### src/rtl/apb_pkg.sv
// Shared definitions for the APB requester front end.
//   apb_state_e : transfer phase of the requester FSM
//   PPROT_*     : bit positions / common values of the pprot field
//   idx_width() : width of an index into n items (at least 1 bit)
package apb_pkg;

    typedef enum logic [1:0] {
        APB_IDLE   = 2'd0,
        APB_SETUP  = 2'd1,
        APB_ACCESS = 2'd2
    } apb_state_e;

    localparam int unsigned PPROT_PRIV_BIT      = 0;
    localparam int unsigned PPROT_NONSECURE_BIT = 1;
    localparam int unsigned PPROT_INSTR_BIT     = 2;
    localparam logic [2:0]  PPROT_NORMAL_DATA   = 3'b000;

    function automatic int unsigned idx_width(input int unsigned n);
        return (n > 1) ? $clog2(n) : 1;
    endfunction

endpackage

### src/rtl/rr_arbiter.sv
// Combinational round-robin pick: the first asserted request at or after ptr, cyclically.
//   req       : request vector
//   ptr       : highest-priority index for this pick (register kept by the parent)
//   grant     : one-hot grant, zero when nothing is requested
//   grant_idx : index of the granted request
//   any_req   : at least one request present
module rr_arbiter
    import apb_pkg::*;
#(
    parameter int unsigned N  = 2,
    localparam int unsigned IW = idx_width(N)
) (
    input  logic [N-1:0]  req,
    input  logic [IW-1:0] ptr,
    output logic [N-1:0]  grant,
    output logic [IW-1:0] grant_idx,
    output logic          any_req
);

    logic [IW-1:0] idx;

    always_comb begin
        grant     = '0;
        grant_idx = '0;
        any_req   = 1'b0;
        idx       = '0;
        for (int unsigned i = 0; i < N; i++) begin
            idx = IW'((32'(ptr) + i) % N);
            if (!any_req && req[idx]) begin
                any_req    = 1'b1;
                grant[idx] = 1'b1;
                grant_idx  = idx;
            end
        end
    end

endmodule

### src/rtl/apb_requester_arbiter.sv
// APB requester shared by NUM_REQ local clients. A round-robin pick in IDLE is latched and
// driven through SETUP and ACCESS; the transfer ends on pready or after TIMEOUT_CYCLES ACCESS
// cycles, and a one-cycle response goes back to the granted client.
//   pclk, preset_n                      : clock, async active-low reset
//   req_valid/write/addr/wdata/strb/prot: packed per-requester request fields
//   req_ready                           : one-hot accept (combinational, IDLE only)
//   rsp_valid/rsp_rdata/rsp_err         : one-hot completion pulse with shared data/error
//   psel/penable/paddr/pprot/pwrite/pwdata/pstrb : APB request (registered)
//   pready/prdata/pslverr               : APB completer response (sampled in ACCESS only)
module apb_requester_arbiter
    import apb_pkg::*;
#(
    parameter int unsigned DATA_WIDTH     = 32,
    parameter int unsigned ADDR_WIDTH     = 10,
    parameter int unsigned BYTES_PER_WORD = DATA_WIDTH / 8,
    parameter int unsigned NUM_REQ        = 2,
    parameter int unsigned TIMEOUT_CYCLES = 16
) (
    input  logic                                pclk,
    input  logic                                preset_n,
    input  logic [NUM_REQ-1:0]                  req_valid,
    input  logic [NUM_REQ-1:0]                  req_write,
    input  logic [NUM_REQ*ADDR_WIDTH-1:0]       req_addr,
    input  logic [NUM_REQ*DATA_WIDTH-1:0]       req_wdata,
    input  logic [NUM_REQ*BYTES_PER_WORD-1:0]   req_strb,
    input  logic [NUM_REQ*3-1:0]                req_prot,
    output logic [NUM_REQ-1:0]                  req_ready,
    output logic [NUM_REQ-1:0]                  rsp_valid,
    output logic [DATA_WIDTH-1:0]               rsp_rdata,
    output logic                                rsp_err,
    output logic [ADDR_WIDTH-1:0]               paddr,
    output logic [2:0]                          pprot,
    output logic                                pwrite,
    output logic [DATA_WIDTH-1:0]               pwdata,
    output logic [BYTES_PER_WORD-1:0]           pstrb,
    output logic                                psel,
    output logic                                penable,
    input  logic                                pready,
    input  logic [DATA_WIDTH-1:0]               prdata,
    input  logic                                pslverr
);

    localparam int unsigned IW = idx_width(NUM_REQ);
    localparam int unsigned CW = idx_width(TIMEOUT_CYCLES);

    apb_state_e    state_q, state_d;
    logic [IW-1:0] ptr_q, ptr_d;
    logic [IW-1:0] gidx_q;
    logic [CW-1:0] cnt_q, cnt_d;

    logic [NUM_REQ-1:0] grant;
    logic [IW-1:0]      grant_idx;
    logic               any_req;
    logic               timeout;
    logic               finish;

    logic [ADDR_WIDTH-1:0]     sel_addr;
    logic                      sel_write;
    logic [DATA_WIDTH-1:0]     sel_wdata;
    logic [BYTES_PER_WORD-1:0] sel_strb;
    logic [2:0]                sel_prot;

    rr_arbiter #(
        .N (NUM_REQ)
    ) u_rr_arbiter (
        .req       (req_valid),
        .ptr       (ptr_q),
        .grant     (grant),
        .grant_idx (grant_idx),
        .any_req   (any_req)
    );

    assign req_ready = (state_q == APB_IDLE) ? grant : '0;

    // Fields of the granted requester, ready to be latched on accept.
    always_comb begin
        sel_addr  = '0;
        sel_write = 1'b0;
        sel_wdata = '0;
        sel_strb  = '0;
        sel_prot  = '0;
        for (int unsigned i = 0; i < NUM_REQ; i++) begin
            if (grant[i]) begin
                sel_addr  = req_addr[i*ADDR_WIDTH +: ADDR_WIDTH];
                sel_write = req_write[i];
                sel_wdata = req_wdata[i*DATA_WIDTH +: DATA_WIDTH];
                sel_strb  = req_strb[i*BYTES_PER_WORD +: BYTES_PER_WORD];
                sel_prot  = req_prot[i*3 +: 3];
            end
        end
    end

    // Abort on the last allowed ACCESS cycle if the completer still stalls.
    assign timeout = (state_q == APB_ACCESS) && !pready && (cnt_q == CW'(TIMEOUT_CYCLES - 1));
    assign finish  = (state_q == APB_ACCESS) && (pready || timeout);

    always_comb begin
        state_d = state_q;
        ptr_d   = ptr_q;
        cnt_d   = '0;
        unique case (state_q)
            APB_IDLE:   if (any_req) state_d = APB_SETUP;
            APB_SETUP:  state_d = APB_ACCESS;
            APB_ACCESS: begin
                if (finish) begin
                    state_d = APB_IDLE;
                    ptr_d   = (32'(gidx_q) == NUM_REQ - 1) ? '0 : gidx_q + 1'b1;
                end else begin
                    cnt_d = cnt_q + 1'b1;
                end
            end
            default:    state_d = APB_IDLE;
        endcase
    end

    always_ff @(posedge pclk or negedge preset_n) begin
        if (!preset_n) begin
            state_q   <= APB_IDLE;
            ptr_q     <= '0;
            cnt_q     <= '0;
            gidx_q    <= '0;
            psel      <= 1'b0;
            penable   <= 1'b0;
            paddr     <= '0;
            pprot     <= '0;
            pwrite    <= 1'b0;
            pwdata    <= '0;
            pstrb     <= '0;
            rsp_valid <= '0;
            rsp_rdata <= '0;
            rsp_err   <= 1'b0;
        end else begin
            state_q   <= state_d;
            ptr_q     <= ptr_d;
            cnt_q     <= cnt_d;
            rsp_valid <= '0;
            unique case (state_q)
                APB_IDLE: begin
                    if (any_req) begin
                        gidx_q  <= grant_idx;
                        psel    <= 1'b1;
                        penable <= 1'b0;
                        paddr   <= sel_addr;
                        pprot   <= sel_prot;
                        pwrite  <= sel_write;
                        pwdata  <= sel_wdata;
                        pstrb   <= sel_write ? sel_strb : '0;
                    end
                end
                APB_SETUP: penable <= 1'b1;
                APB_ACCESS: begin
                    if (finish) begin
                        psel      <= 1'b0;
                        penable   <= 1'b0;
                        rsp_valid <= NUM_REQ'(1) << gidx_q;
                        rsp_err   <= pready ? pslverr : 1'b1;
                        rsp_rdata <= (pready && !pwrite) ? prdata : '0;
                    end
                end
                default: ;
            endcase
        end
    end

endmodule

### config.mk
export PLATFORM = ihp-sg13g2
export DESIGN_NAME = apb_requester_arbiter
export DESIGN_NICKNAME = d
export VERILOG_FILES = /design/src/rtl/apb_pkg.sv /design/src/rtl/rr_arbiter.sv /design/src/rtl/apb_requester_arbiter.sv
export SDC_FILE = /design/constraint.sdc
export NUM_CORES = 1
export LEC_CHECK = 0
export ABC_CLOCK_PERIOD_IN_PS = 1280
export BUFFER_PORTS_ARGS = -buffer_cell sg13g2_buf_2
export CAP_MARGIN = 5
export CORE_UTILIZATION = 47
export DETAILED_ROUTE_END_ITERATION = 10
export GPL_TIMING_DRIVEN = 0
export HOLD_SLACK_MARGIN = 0.12
export PLACE_DENSITY = 0.9
export SETUP_SLACK_MARGIN = 0.5
export SYNTH_ARGS = -nofsm -noshare
export SYNTH_HDL_FRONTEND = slang
export SYNTH_SLANG_ARGS = --single-unit
### constraint.sdc
create_clock -name pclk -period 1.28 [get_ports pclk]
set_clock_uncertainty 0.15 [all_clocks]
set_input_delay 0.256 -clock pclk [delete_from_list [all_inputs] [get_ports pclk]]
set_output_delay 0.256 -clock pclk [all_outputs]
set_load 0.005 [all_outputs]
==> flow_summary_export.csv, run 1 <==
group,metric,value,unit
outcome,status,"finished with violations",
outcome,violations,"max-fanout violations, negative setup slack",
clock_tree,cts_root_buf,"buf_4",
clock_tree,cts.clk_slew.worst_paths,40,ps
die,rows,33,
synthesis,mappedNetlistNets,554,
critical_path,path_cells,"nand2b_1 -> and2_1 -> buf_8 -> buf_16 -> buf_16 -> and2_1 -> buf_2",
layout,layout_common_cells,"211 x buf_2, 108 x buf_1, 105 x dlygate4sd3_1, 84 x o21ai_1, 82 x buf_8",
timing,setup_viol,52,
layout,area_delta_synth_final,104,%
critical_path,start_kind,"flop",
placement,dp_hpwl,17.0,mm
grt,antenna_found_initial,0,
grt,grt-ovfl-total,0,
clock_tree,clk_latency,340,ps
power,vdd_drop_max,0.0172,V
clock_tree,cts_inserted_buffers,17,
timing,min_period,1600,ps
layout,fillers,158,
synthesis,synth_top_area_share,62.2,%
power,cellLeakagePower,282,nW
synthesis,avgSynthCellArea,18.0,um^2
detailed_routing,vias,6450,
critical_path,cpPeakStageDelay,200,ps
die,fp.dieH,161,um
grt,grt_max_degree,17,
critical_path,path_class,"flop to output pin",
synthesis,synth_cell_types,25,
placement,place_area,10300,um^2
synthesis,synth_area,7490,um^2
timing,drv_fanout,1,
synthesis,synth_seq_cells,95,
critical_path,crit_slowest_cell,"dfrbpq_2",
grt,grt_pass1_wl,41.2,mm
critical_path,cp-end-kind,"output pin",
layout,drive_gt1_share,48.4,%
layout,nets,1058,
timing,rsz0062_at_grt,"true",
clock_tree,htreeDepth,4,
die,die_area,26000,um^2
clock_tree,cts.sinks,95,
critical_path,reg2reg_from,"ptr_q",
placement,portBuffers,226,
clock_tree,tritoncts,"built",
synthesis,syn_inst,416,
layout,fin_util,97.2,%
min_path,hold_end,"paddr[1]",
detailed_routing,drc,0,
detailed_routing,drtPass1Iterations,5,
detailed_routing,route.layer.metal2.wl,18.3,mm
clock_tree,clock_path_buffers,2,
timing,timing.fmax,625,MHz
critical_path,r2r_end,"pwdata[5]",
grt,grtUsageTotal,14.6,%
min_path,hold_class,"input pin to flop",
die,core_area,15700,um^2
detailed_routing,dr.first_iter.drc_count,712,
power,power.density,993,nW/um^2
synthesis,yosys.area.top_type,"dfrbpq_1",
die,start_util,47.7,%
critical_path,crit_required,870,ps
synthesis,yosysWarnings,1,
critical_path,worstRegToRegCells,10,
detailed_routing,wl_metal4,6.71,mm
placement,globalplace.congestion,0.585,
timing,hold_violations,0,
layout,diodes,0,
timing,period_share,125,%
die,io_pins,227,
detailed_routing,via_per_inst,6.91,
detailed_routing,wl,40.0,mm
die,die_w,161,um
timing,slew_headroom,89.1,%
synthesis,synthTopCellsByArea,"dfrbpq_1 62%, o21ai_1 10%, nand2_1 8.2%, a22oi_1 7.2%, inv_1 2.8%",
grt,grt_pass1_vias,5056,
job,drv_cap,0,
min_path,min_from,"req_addr[11]",
critical_path,crit_path_max_fanout,3,
placement,place_ws,-385,ps
detailed_routing,wl_metal3,14.8,mm
layout,stdcell_area,15300,um^2
detailed_routing,wl_per_cell,42.9,um
timing,tightest_slew,275,ps
detailed_routing,final_antenna_net_count,0,
critical_path,cp.arrival,1200,ps
synthesis,ys_seq_area_share,62.2,%
min_path,hold_path_depth,3,
timing,drv_slew,0,
layout,final_common_cell,"buf_2",
die,n_tap_cell,0,
critical_path,regToRegSetupSlack,-180,ps
timing,finalSetupTns,-4470,ps
critical_path,worst-path-buf-inv,4,
timing,setup_ws,-321,ps
critical_path,critPathTopFamily,"simple AND/OR/NAND/NOR gates",
-- worst max path at each step --
stage                 start            end  slack (ps)  depth (start not counted)
3_5_place_dp   req_valid[0]     pwdata[11]        -390                          9
5_1_grt               ptr_q   req_ready[1]        -370                          7
6_report              ptr_q   req_ready[1]        -320                          7
4_1_cts               ptr_q   req_ready[1]        -220                          7
3_3_place_gp       preset_n  rsp_rdata[10]        -500                          1
2_1_floorplan  req_valid[0]   req_ready[1]         250                          5
-- state kept, by name, summed over array words and instances, names as in the netlist, 2 cells and up --
signal / count
cnt_q: 4
pprot: 3
rsp_valid: 2
state_q: 2
pwdata: 32
paddr: 10
pstrb: 4
rsp_rdata: 32
-- worst min-delay path, cell delays in order --
cell	delay (ps)
buf_2	60
a22oi_1	80
o21ai_1	100
-- cell usage after synthesis --
cell,count
o21ai_1,84
nor2_1,4
buf_2,14
nor2_2,1
buf_1,7
buf_4,6
dfrbpq_1,95
nand2_1,85
buf_16,1
a21o_1,2
nand2b_1,2
nor3_1,5
nand2b_2,1
xor2_1,1
xnor2_1,1
nand4_1,1
a21oi_1,4
nand3_1,2
and2_1,5
buf_8,3
inv_1,38
nor2b_1,1
a22oi_1,50
and3_1,2
inv_2,1
-- cell families (layout without fill, tap and decap cells) --
family	Yosys count	after routing	synth area share, %
buf+inv	70	587	7.95
compound gates	140	140	18.2
xor+xnor	2	2	0.388
simple gates	109	109	11.3
flops	95	95	62.2
-- where the power goes --
part	switching [W]	internal, W	total [W]
sequential	0.000656	0.00594	0.00660
combinational	0.00286	0.00369	0.00655
clock	0.000928	0.00107	0.00200
total	0.00445	0.0107	0.0151
-- stage by stage --
step	total power (W)	std cells	hold WS (ps)
after floorplan	0.00789	416	99.0
after global placement	0.00933	642	121
after detailed placement	0.00963	681	122
after CTS	0.0123	835	-2.07
after global routing	0.0155	933	4.88
final	0.0151	933	29.1
-- per-layer routing --
layer   GRT usage [%]  share of wire [%]
Metal2           39.2                 46
Metal3           19.2                 37
Metal4           2.38                 17
Metal5          0.177               0.50
-- area by class of cell --
class,count,area [um^2],share of cell area (%)
buffer,31,878,5.76
clock buffer,31,494,3.24
inverter,39,240,1.57
multi-input combinational,251,2420,15.9
sequential,95,4780,31.3
timing repair buffer,485,6430,42.2
clock inverter,1,5.44,0.0357
-- repair_timing --
item,4_1_cts,5_1_grt
endpoints found under the hold margin,91,20
endpoints found under the setup margin,244,192
gates cloned,0,0
hold buffers,101,5
setup buffers,21,90
pin swaps,10,59
resized for setup,106,158
(Power assumes the default switching activity.)
==> inputs of run 2 (changes only) <==
ABC_AREA = 1   (was default)
CORE_UTILIZATION = 50   (was 47)
PLACE_DENSITY = 0.91   (was 0.9)
==> run 2 against run 1 <==
The flow now stops in global routing (5_1_grt). Synthesized cell count increased by 27%. Area after synthesis up 18%.
==> flow_summary_export.csv, run 2 <==
group,metric,value,unit
die,die_w,168,um
placement,globalplace.congestion,0.591,
synthesis,synthTopCellsByArea,"dfrbpq_1 53%, nand2_2 7.9%, nor2_1 7.9%, nand2_1 6.2%, a21oi_1 4.8%",
synthesis,synth_comb_area_leader,"simple AND/OR/NAND/NOR gates",
synthesis,synthSimpleGateAreaFrac,33.1,%
timing,grt-worst-endpoint,"pstrb[3]$_DFFE_PN0P_/D",
synthesis,ys_seq_area_share,52.7,%
synthesis,synth_compound_area_share,5.28,%
die,rows,34,
clock_tree,clock_path_buffers,2,
clock_tree,cts_root_buf,"buf_4",
placement,placedCellCount,805,
clock_tree,cts.sinks,95,
synthesis,avgSynthCellArea,16.7,um^2
synthesis,yosysWarnings,1,
outcome,error,"[ERROR DPL-0038] Utilization greater than 100%, impossible to legalize",
die,fp.dieH,168,um
synthesis,mappedNetlistNets,668,
synthesis,syn_inst,530,
synthesis,synth_common_cells,"96 x nor2_1, 95 x dfrbpq_1, 75 x nand2_1, 64 x nand2_2, 47 x a21oi_1",
synthesis,synth-main-ff-cell,"dfrbpq_1",
synthesis,synth_cell_types,23,
die,io_pins,227,
synthesis,synth_xor_area_share,0,%
synthesis,synth_area,8830,um^2
synthesis,synth_seq_cells,95,
placement,dp_hpwl,19.1,mm
grt,grt_max_degree,17,
outcome,status,"stopped before the end",
synthesis,yosys.area.top_type,"dfrbpq_1",
synthesis,synth.area.mux_share,0,%
synthesis,synth_top_area_share,52.7,%
timing,worst-ep-kind,"register input",
clock_tree,htreeDepth,4,
placement,place_ws,-544,ps
outcome,haltStage,"global routing (5_1_grt)",
die,start_util,51.9,%
clock_tree,cts_inserted_buffers,17,
placement,portBuffers,223,
synthesis,synth.most_common_cell,"nor2_1",
[run 2: kinds of logic after synthesis]
group,count (synthesis)
flops,95
compound gates,51
buf+inv,48
simple gates,336
[run 2: timing repair]
item | in CTS
hold buffers | 60
pin swaps | 13
endpoints found under the hold margin | 89
setup buffers | 80
setup endpoints to repair | 258
resized for setup | 221
[run 2: per-stage QoR]
stage	utilization, %	cell area (um^2)	TNS (ps)	hold WS (ps)
CTS	89.2	15200	-1350	-56.0
detailed placement	69.2	11800	-39800	105
global placement	67.0	11400	-48350	97.9
floorplan	-	9390	0	91.3
==> inputs of run 3 (changes only) <==
CORE_UTILIZATION = 35   (was 50)
HOLD_SLACK_MARGIN = default   (was 0.12)
PLACE_DENSITY = default   (was 0.91)
PLACE_DENSITY_LB_ADDON = 0.15   (was default)
SETUP_SLACK_MARGIN = default   (was 0.5)
==> run 3 against run 2 <==
The flow now finishes, with violations (max-fanout violations, negative setup slack). Synthesized cell count unchanged. Area after synthesis is the same.
==> flow_summary_export.csv, run 3 <==
group,metric,value,unit
outcome,status,"finished with violations",
outcome,violations,"max-fanout violations, negative setup slack",
layout,multiInputGateArea,3410,um^2
min_path,hold_class,"input pin to flop",
synthesis,synth_common_cells,"96 x nor2_1, 95 x dfrbpq_1, 75 x nand2_1, 64 x nand2_2, 47 x a21oi_1",
grt,grt_pass1_vias,5211,
power,power.density,996,nW/um^2
power,cellLeakagePower,798,nW
grt,antenna_found_initial,0,
detailed_routing,drtPass1Iterations,4,
detailed_routing,vias,5006,
timing,setup_viol,10,
synthesis,synth.most_common_cell,"nor2_1",
layout,final_common_cell,"buf_2",
die,core_area,24500,um^2
critical_path,start_kind,"input pin",
synthesis,synth-main-ff-cell,"dfrbpq_1",
detailed_routing,wl_metal4,329,um
timing,period_share,115,%
critical_path,crit_slowest_cell,"buf_1",
critical_path,path_cells,"buf_8 -> buf_1 -> a21oi_2 -> buf_8 -> buf_16 -> buf_16 -> buf_16 -> and2_1 -> buf_2",
timing,holdWs,67.0,ps
detailed_routing,final_antenna_net_count,0,
layout,drive_gt1_share,40.6,%
critical_path,crit_required,870,ps
placement,place_area,11200,um^2
detailed_routing,wl_metal3,11.7,mm
critical_path,crit_path_max_fanout,8,
detailed_routing,route.layer.metal2.wl,14.1,mm
timing,rsz0062_at_grt,"true",
power,vdd_drop_max,0.0178,V
synthesis,synth_cell_types,23,
timing,tightest_slew,247,ps
synthesis,synth_area,8830,um^2
die,fp.dieH,194,um
layout,stdcell_area,13800,um^2
placement,portBuffers,223,
critical_path,cp.arrival,1070,ps
critical_path,crit_path_frequent_cell,"buf_16",
grt,grt-ovfl-total,0,
synthesis,yosysWarnings,1,
clock_tree,cts_root_buf,"buf_8",
layout,layout_common_cells,"239 x buf_2, 95 x nor2_1, 90 x dfrbpq_1, 79 x dlygate4sd3_1, 75 x nand2_1",
grt,grtUsageTotal,9.08,%
detailed_routing,wl_per_cell,28.0,um
job,drv_cap,0,
clock_tree,clock_path_buffers,2,
timing,slew_headroom,90.2,%
die,io_pins,227,
timing,hold_violations,0,
detailed_routing,dr.first_iter.drc_count,171,
grt,grt_max_degree,17,
synthesis,synthTopCellsByArea,"dfrbpq_1 53%, nand2_2 7.9%, nor2_1 7.9%, nand2_1 6.2%, a21oi_1 4.8%",
clock_tree,cts.sinks,95,
layout,diodes,0,
layout,seqCellArea,4660,um^2
timing,min_period,1470,ps
detailed_routing,via_per_inst,5.38,
die,start_util,36.0,%
clock_tree,htreeDepth,4,
die,die_area,37600,um^2
timing,drv_fanout,1,
synthesis,ys_seq_area_share,52.7,%
synthesis,synth_top_area_share,52.7,%
placement,dp_hpwl,19.8,mm
timing,timing.fmax,680,MHz
die,rows,41,
clock_tree,tritoncts,"built",
detailed_routing,wl,26.1,mm
timing,drv_slew,0,
clock_tree,clk_latency,300,ps
synthesis,yosys.area.top_type,"dfrbpq_1",
timing,finalSetupTns,-729,ps
layout,largest_registers,"pwdata: 32 flops, rsp_rdata: 32 flops, paddr: 10 flops",
synthesis,avgSynthCellArea,16.7,um^2
clock_tree,cts.clk_slew.worst_paths,30,ps
layout,area_delta_synth_final,56.5,%
layout,nets,1070,
synthesis,mappedNetlistNets,668,
die,n_tap_cell,0,
clock_tree,cts_inserted_buffers,17,
die,die_w,194,um
synthesis,syn_inst,530,
layout,fillers,1338,
synthesis,synth_seq_cells,95,
critical_path,cp-end-kind,"output pin",
placement,globalplace.congestion,0.631,
critical_path,path_class,"input pin to output pin",
timing,setup_ws,-191,ps
critical_path,cpPeakStageDelay,180,ps
detailed_routing,drc,0,
grt,grt_pass1_wl,37.8,mm
## run 3: routing by layer
layer / GRT usage (%) / part of all wire, % / vias up
Metal5: 0 / 0 / -
Metal4: 0 / 1.3 / 0
Metal3: 14.3 / 45 / 85
Metal2: 22.9 / 54 / 2326
Metal1: - / - / 2595
## run 3: area by class of cell
class                      count  share of cell area (%)
buffer                        37                    5.42
clock buffer                  17                    5.42
clock inverter                 1                  0.0394
inverter                      10                   0.459
multi-input combinational    387                    24.7
sequential                    95                    33.7
timing repair buffer         384                    30.3
## run 3: critical path: cells and delay by family
family,cells,cell delay [ps]
AOI/OAI and AO/OA,1,120
and+or+nand+nor,1,60
buffers and inverters,7,630
## run 3: metrics by stage
step	total power, W	setup slack [ps]	cells	util, %
3_3_place_gp	0.0103	-602	753	44.2
6_report	0.0138	-191	931	56.3
5_1_grt	0.0145	-240	931	56.3
3_5_place_dp	0.0106	-662	805	45.8
2_1_floorplan	0.00850	145	530	-
4_1_cts	0.0138	-237	910	55.5
## run 3: kinds of logic (layout without fill, tap and decap cells)
logic type             after synthesis  count (layout)  synth area share [%]
flip-flops                          95              95                  52.7
AO/OA/AOI/OAI                       51              51                  5.28
buffers and inverters               48             449                  8.96
AND/OR/NAND/NOR                    336             336                  33.1
## run 3: what timing repair did
action | in CTS | in global routing
pin swaps | 2 | 4
gates resized for setup | 48 | 20
hold endpoints to repair | 76 | 1
setup buffers | 9 | 22
hold buffers | 78 | 1
endpoints found under the setup margin | 94 | 79
## run 3: final timing paths
path	startpoint	endpoint	slack [ps]	depth (start not counted)
worst max-delay path	req_valid[1]	req_ready[0]	-190	9
worst min-delay path	req_wdata[54]	pwdata[22]	70	4
worst max register to register	ptr_q	pwdata[15]	-60	8
worst min register to register	rsp_rdata[31]	rsp_rdata[31]	140	2
max in group asynchronous	preset_n	paddr[0]	130	5
min in group asynchronous	preset_n	rsp_rdata[8]	340	3
## run 3: where the power goes
part	switching, W	internal, W
logic	0.00214	0.00237
registers	0.000503	0.00596
clock network	0.000916	0.00187
total	0.00356	0.0102
==> inputs of run 4 (changes only) <==
BUFFER_PORTS_ARGS = -buffer_cell sg13g2_buf_4   (was -buffer_cell sg13g2_buf_2)
==> run 4 against run 3 <==
The run still ends with max-fanout violations, negative setup slack unresolved. Die area did not move. Critical endpoint unchanged. Combinational power rose by 16%. Setup slack improved by 16 ps.
==> flow_summary_export.csv, run 4 (synthesis gave the netlist of run 3 again) <==
group,metric,value,unit
detailed_routing,drc,0,
timing,tightest_slew,243,ps
layout,diodes,0,
clock_tree,tritoncts,"built",
grt,antenna_found_initial,0,
die,n_tap_cell,0,
timing,drv_slew,0,
critical_path,cpPeakStageDelay,160,ps
clock_tree,cts_inserted_buffers,17,
timing,finalSetupTns,-293,ps
critical_path,crit_required,870,ps
clock_tree,cts.sinks,95,
die,rows,41,
clock_tree,clock_path_buffers,2,
layout,final_common_cell,"buf_4",
grt,grt_pass1_vias,5361,
timing,hold_violations,0,
detailed_routing,vias,4897,
detailed_routing,via_per_inst,5.33,
die,io_pins,227,
detailed_routing,drtPass1Iterations,5,
die,core_area,24500,um^2
clock_tree,htreeDepth,4,
critical_path,worst-path-buf-inv,7,
outcome,violations,"max-fanout violations, negative setup slack",
detailed_routing,final_antenna_net_count,0,
min_path,hold_class,"input pin to flop",
grt,grt-ovfl-total,0,
power,vdd_drop_max,0.0161,V
layout,largest_registers,"pwdata: 32 flops, rsp_rdata: 32 flops, paddr: 10 flops",
timing,period_share,114,%
critical_path,cp.arrival,1050,ps
layout,nets,1058,
timing,min_period,1460,ps
clock_tree,clk_latency,300,ps
placement,place_area,12400,um^2
detailed_routing,dr.first_iter.drc_count,200,
power,power.density,971,nW/um^2
timing,holdWs,20.0,ps
critical_path,path_class,"input pin to output pin",
detailed_routing,wl_per_cell,28.3,um
clock_tree,cts_root_buf,"buf_8",
critical_path,cp-end-kind,"output pin",
timing,rsz0062_at_grt,"true",
grt,grt_pass1_wl,39.3,mm
critical_path,crit_path_max_fanout,8,
detailed_routing,wl,26.0,mm
timing,setup_viol,2,
job,drv_cap,0,
timing,slew_headroom,90.3,%
grt,grtUsageTotal,9.41,%
layout,stdcell_area,14900,um^2
layout,layout_common_cells,"244 x buf_4, 95 x nor2_1, 94 x dfrbpq_1, 77 x dlygate4sd3_1, 74 x nand2_1",
grt,grt_max_degree,17,
die,die_w,194,um
placement,dp_hpwl,20.4,mm
timing,setup_ws,-176,ps
layout,drive_gt1_share,40.8,%
placement,portBuffers,223,
timing,timing.fmax,687,MHz
layout,finalNonFillerCells,919,
die,fp.dieH,194,um
timing,drv_fanout,1,
power,cellLeakagePower,765,nW
layout,fin_util,60.9,%
critical_path,crit_slowest_cell,"buf_1",
critical_path,path_cells,"buf_8 -> buf_1 -> a21oi_2 -> buf_8 -> buf_16 -> buf_16 -> buf_16 -> and2_1 -> buf_8",
placement,placedCellCount,805,
placement,globalplace.congestion,0.630,
critical_path,start_kind,"input pin",
die,start_util,36.0,%
critical_path,critPathTopFamily,"buffers and inverters",
die,die_area,37600,um^2
outcome,status,"finished with violations",
layout,area_delta_synth_final,69.2,%
clock_tree,cts.clk_slew.worst_paths,30,ps
run 4: cell count changes in the layout (fill, tap and decap cells not counted), sizes merged:
cell | before | now
dlygate4sd3 | 79 | 77
buf | 359 | 349
run 4: tightest hold or removal path, stage by stage:
cell and delay, ps:
buf_4 80, nand4_1 50, nand2_1 50
run 4: path summary, 6_finish.rpt:
path	start	endpoint	slack, ps	cells past startpoint
setup reg to reg	state_q[1]	rsp_rdata[17]	10	11
hold / removal	pready	rsp_rdata[23]	20	3
min in group asynchronous	preset_n	state_q[0]	220	2
hold reg to reg	cnt_q[0]	cnt_q[0]	130	1
max in group asynchronous	preset_n	paddr[0]	90	5
setup / recovery	req_valid[1]	req_ready[0]	-180	9
run 4: through the flow:
| stage | setup slack, ps | power (W) |
|---|---|---|
| floorplan | 145 | 0.00850 |
| global placement | -31.8 | 0.0110 |
| detailed placement | -674 | 0.0113 |
| CTS | -215 | 0.0145 |
| global route | -247 | 0.0152 |
| finish | -176 | 0.0145 |
run 4: metal layers:
layer	routed length, um	vias up	part of all wire (%)	global-route usage (%)
Metal2	13800	2262	53	23.3
Metal5	4	-	0.015	0
Metal3	12000	65	46	15.1
Metal4	299	2	1.1	0
Metal1	-	2568	-	-
run 4: power breakdown:
group	internal, W	total, W	switching, W
Combinational	0.00305	0.00523	0.00219
Sequential	0.00596	0.00651	0.000550
Clock	0.00187	0.00276	0.000891
run 4: timing repair:
| action | in CTS | in global routing |
|---|---|---|
| hold endpoints to repair | 77 | 0 |
| gates resized for setup | 49 | 22 |
| hold buffers | 77 | 0 |
| setup buffers | 18 | 9 |
| pin swaps | 2 | 5 |
| setup endpoints to repair | 93 | 78 |
run 4: area by class of cell:
type                       count  area, um^2
fill                        1226        9610
timing repair buffer         372        5310
sequential                    95        4660
multi-input combinational    387        3400
clock buffer                  17         749
buffer                        37         749
inverter                      10        70.8
clock inverter                 1        5.44
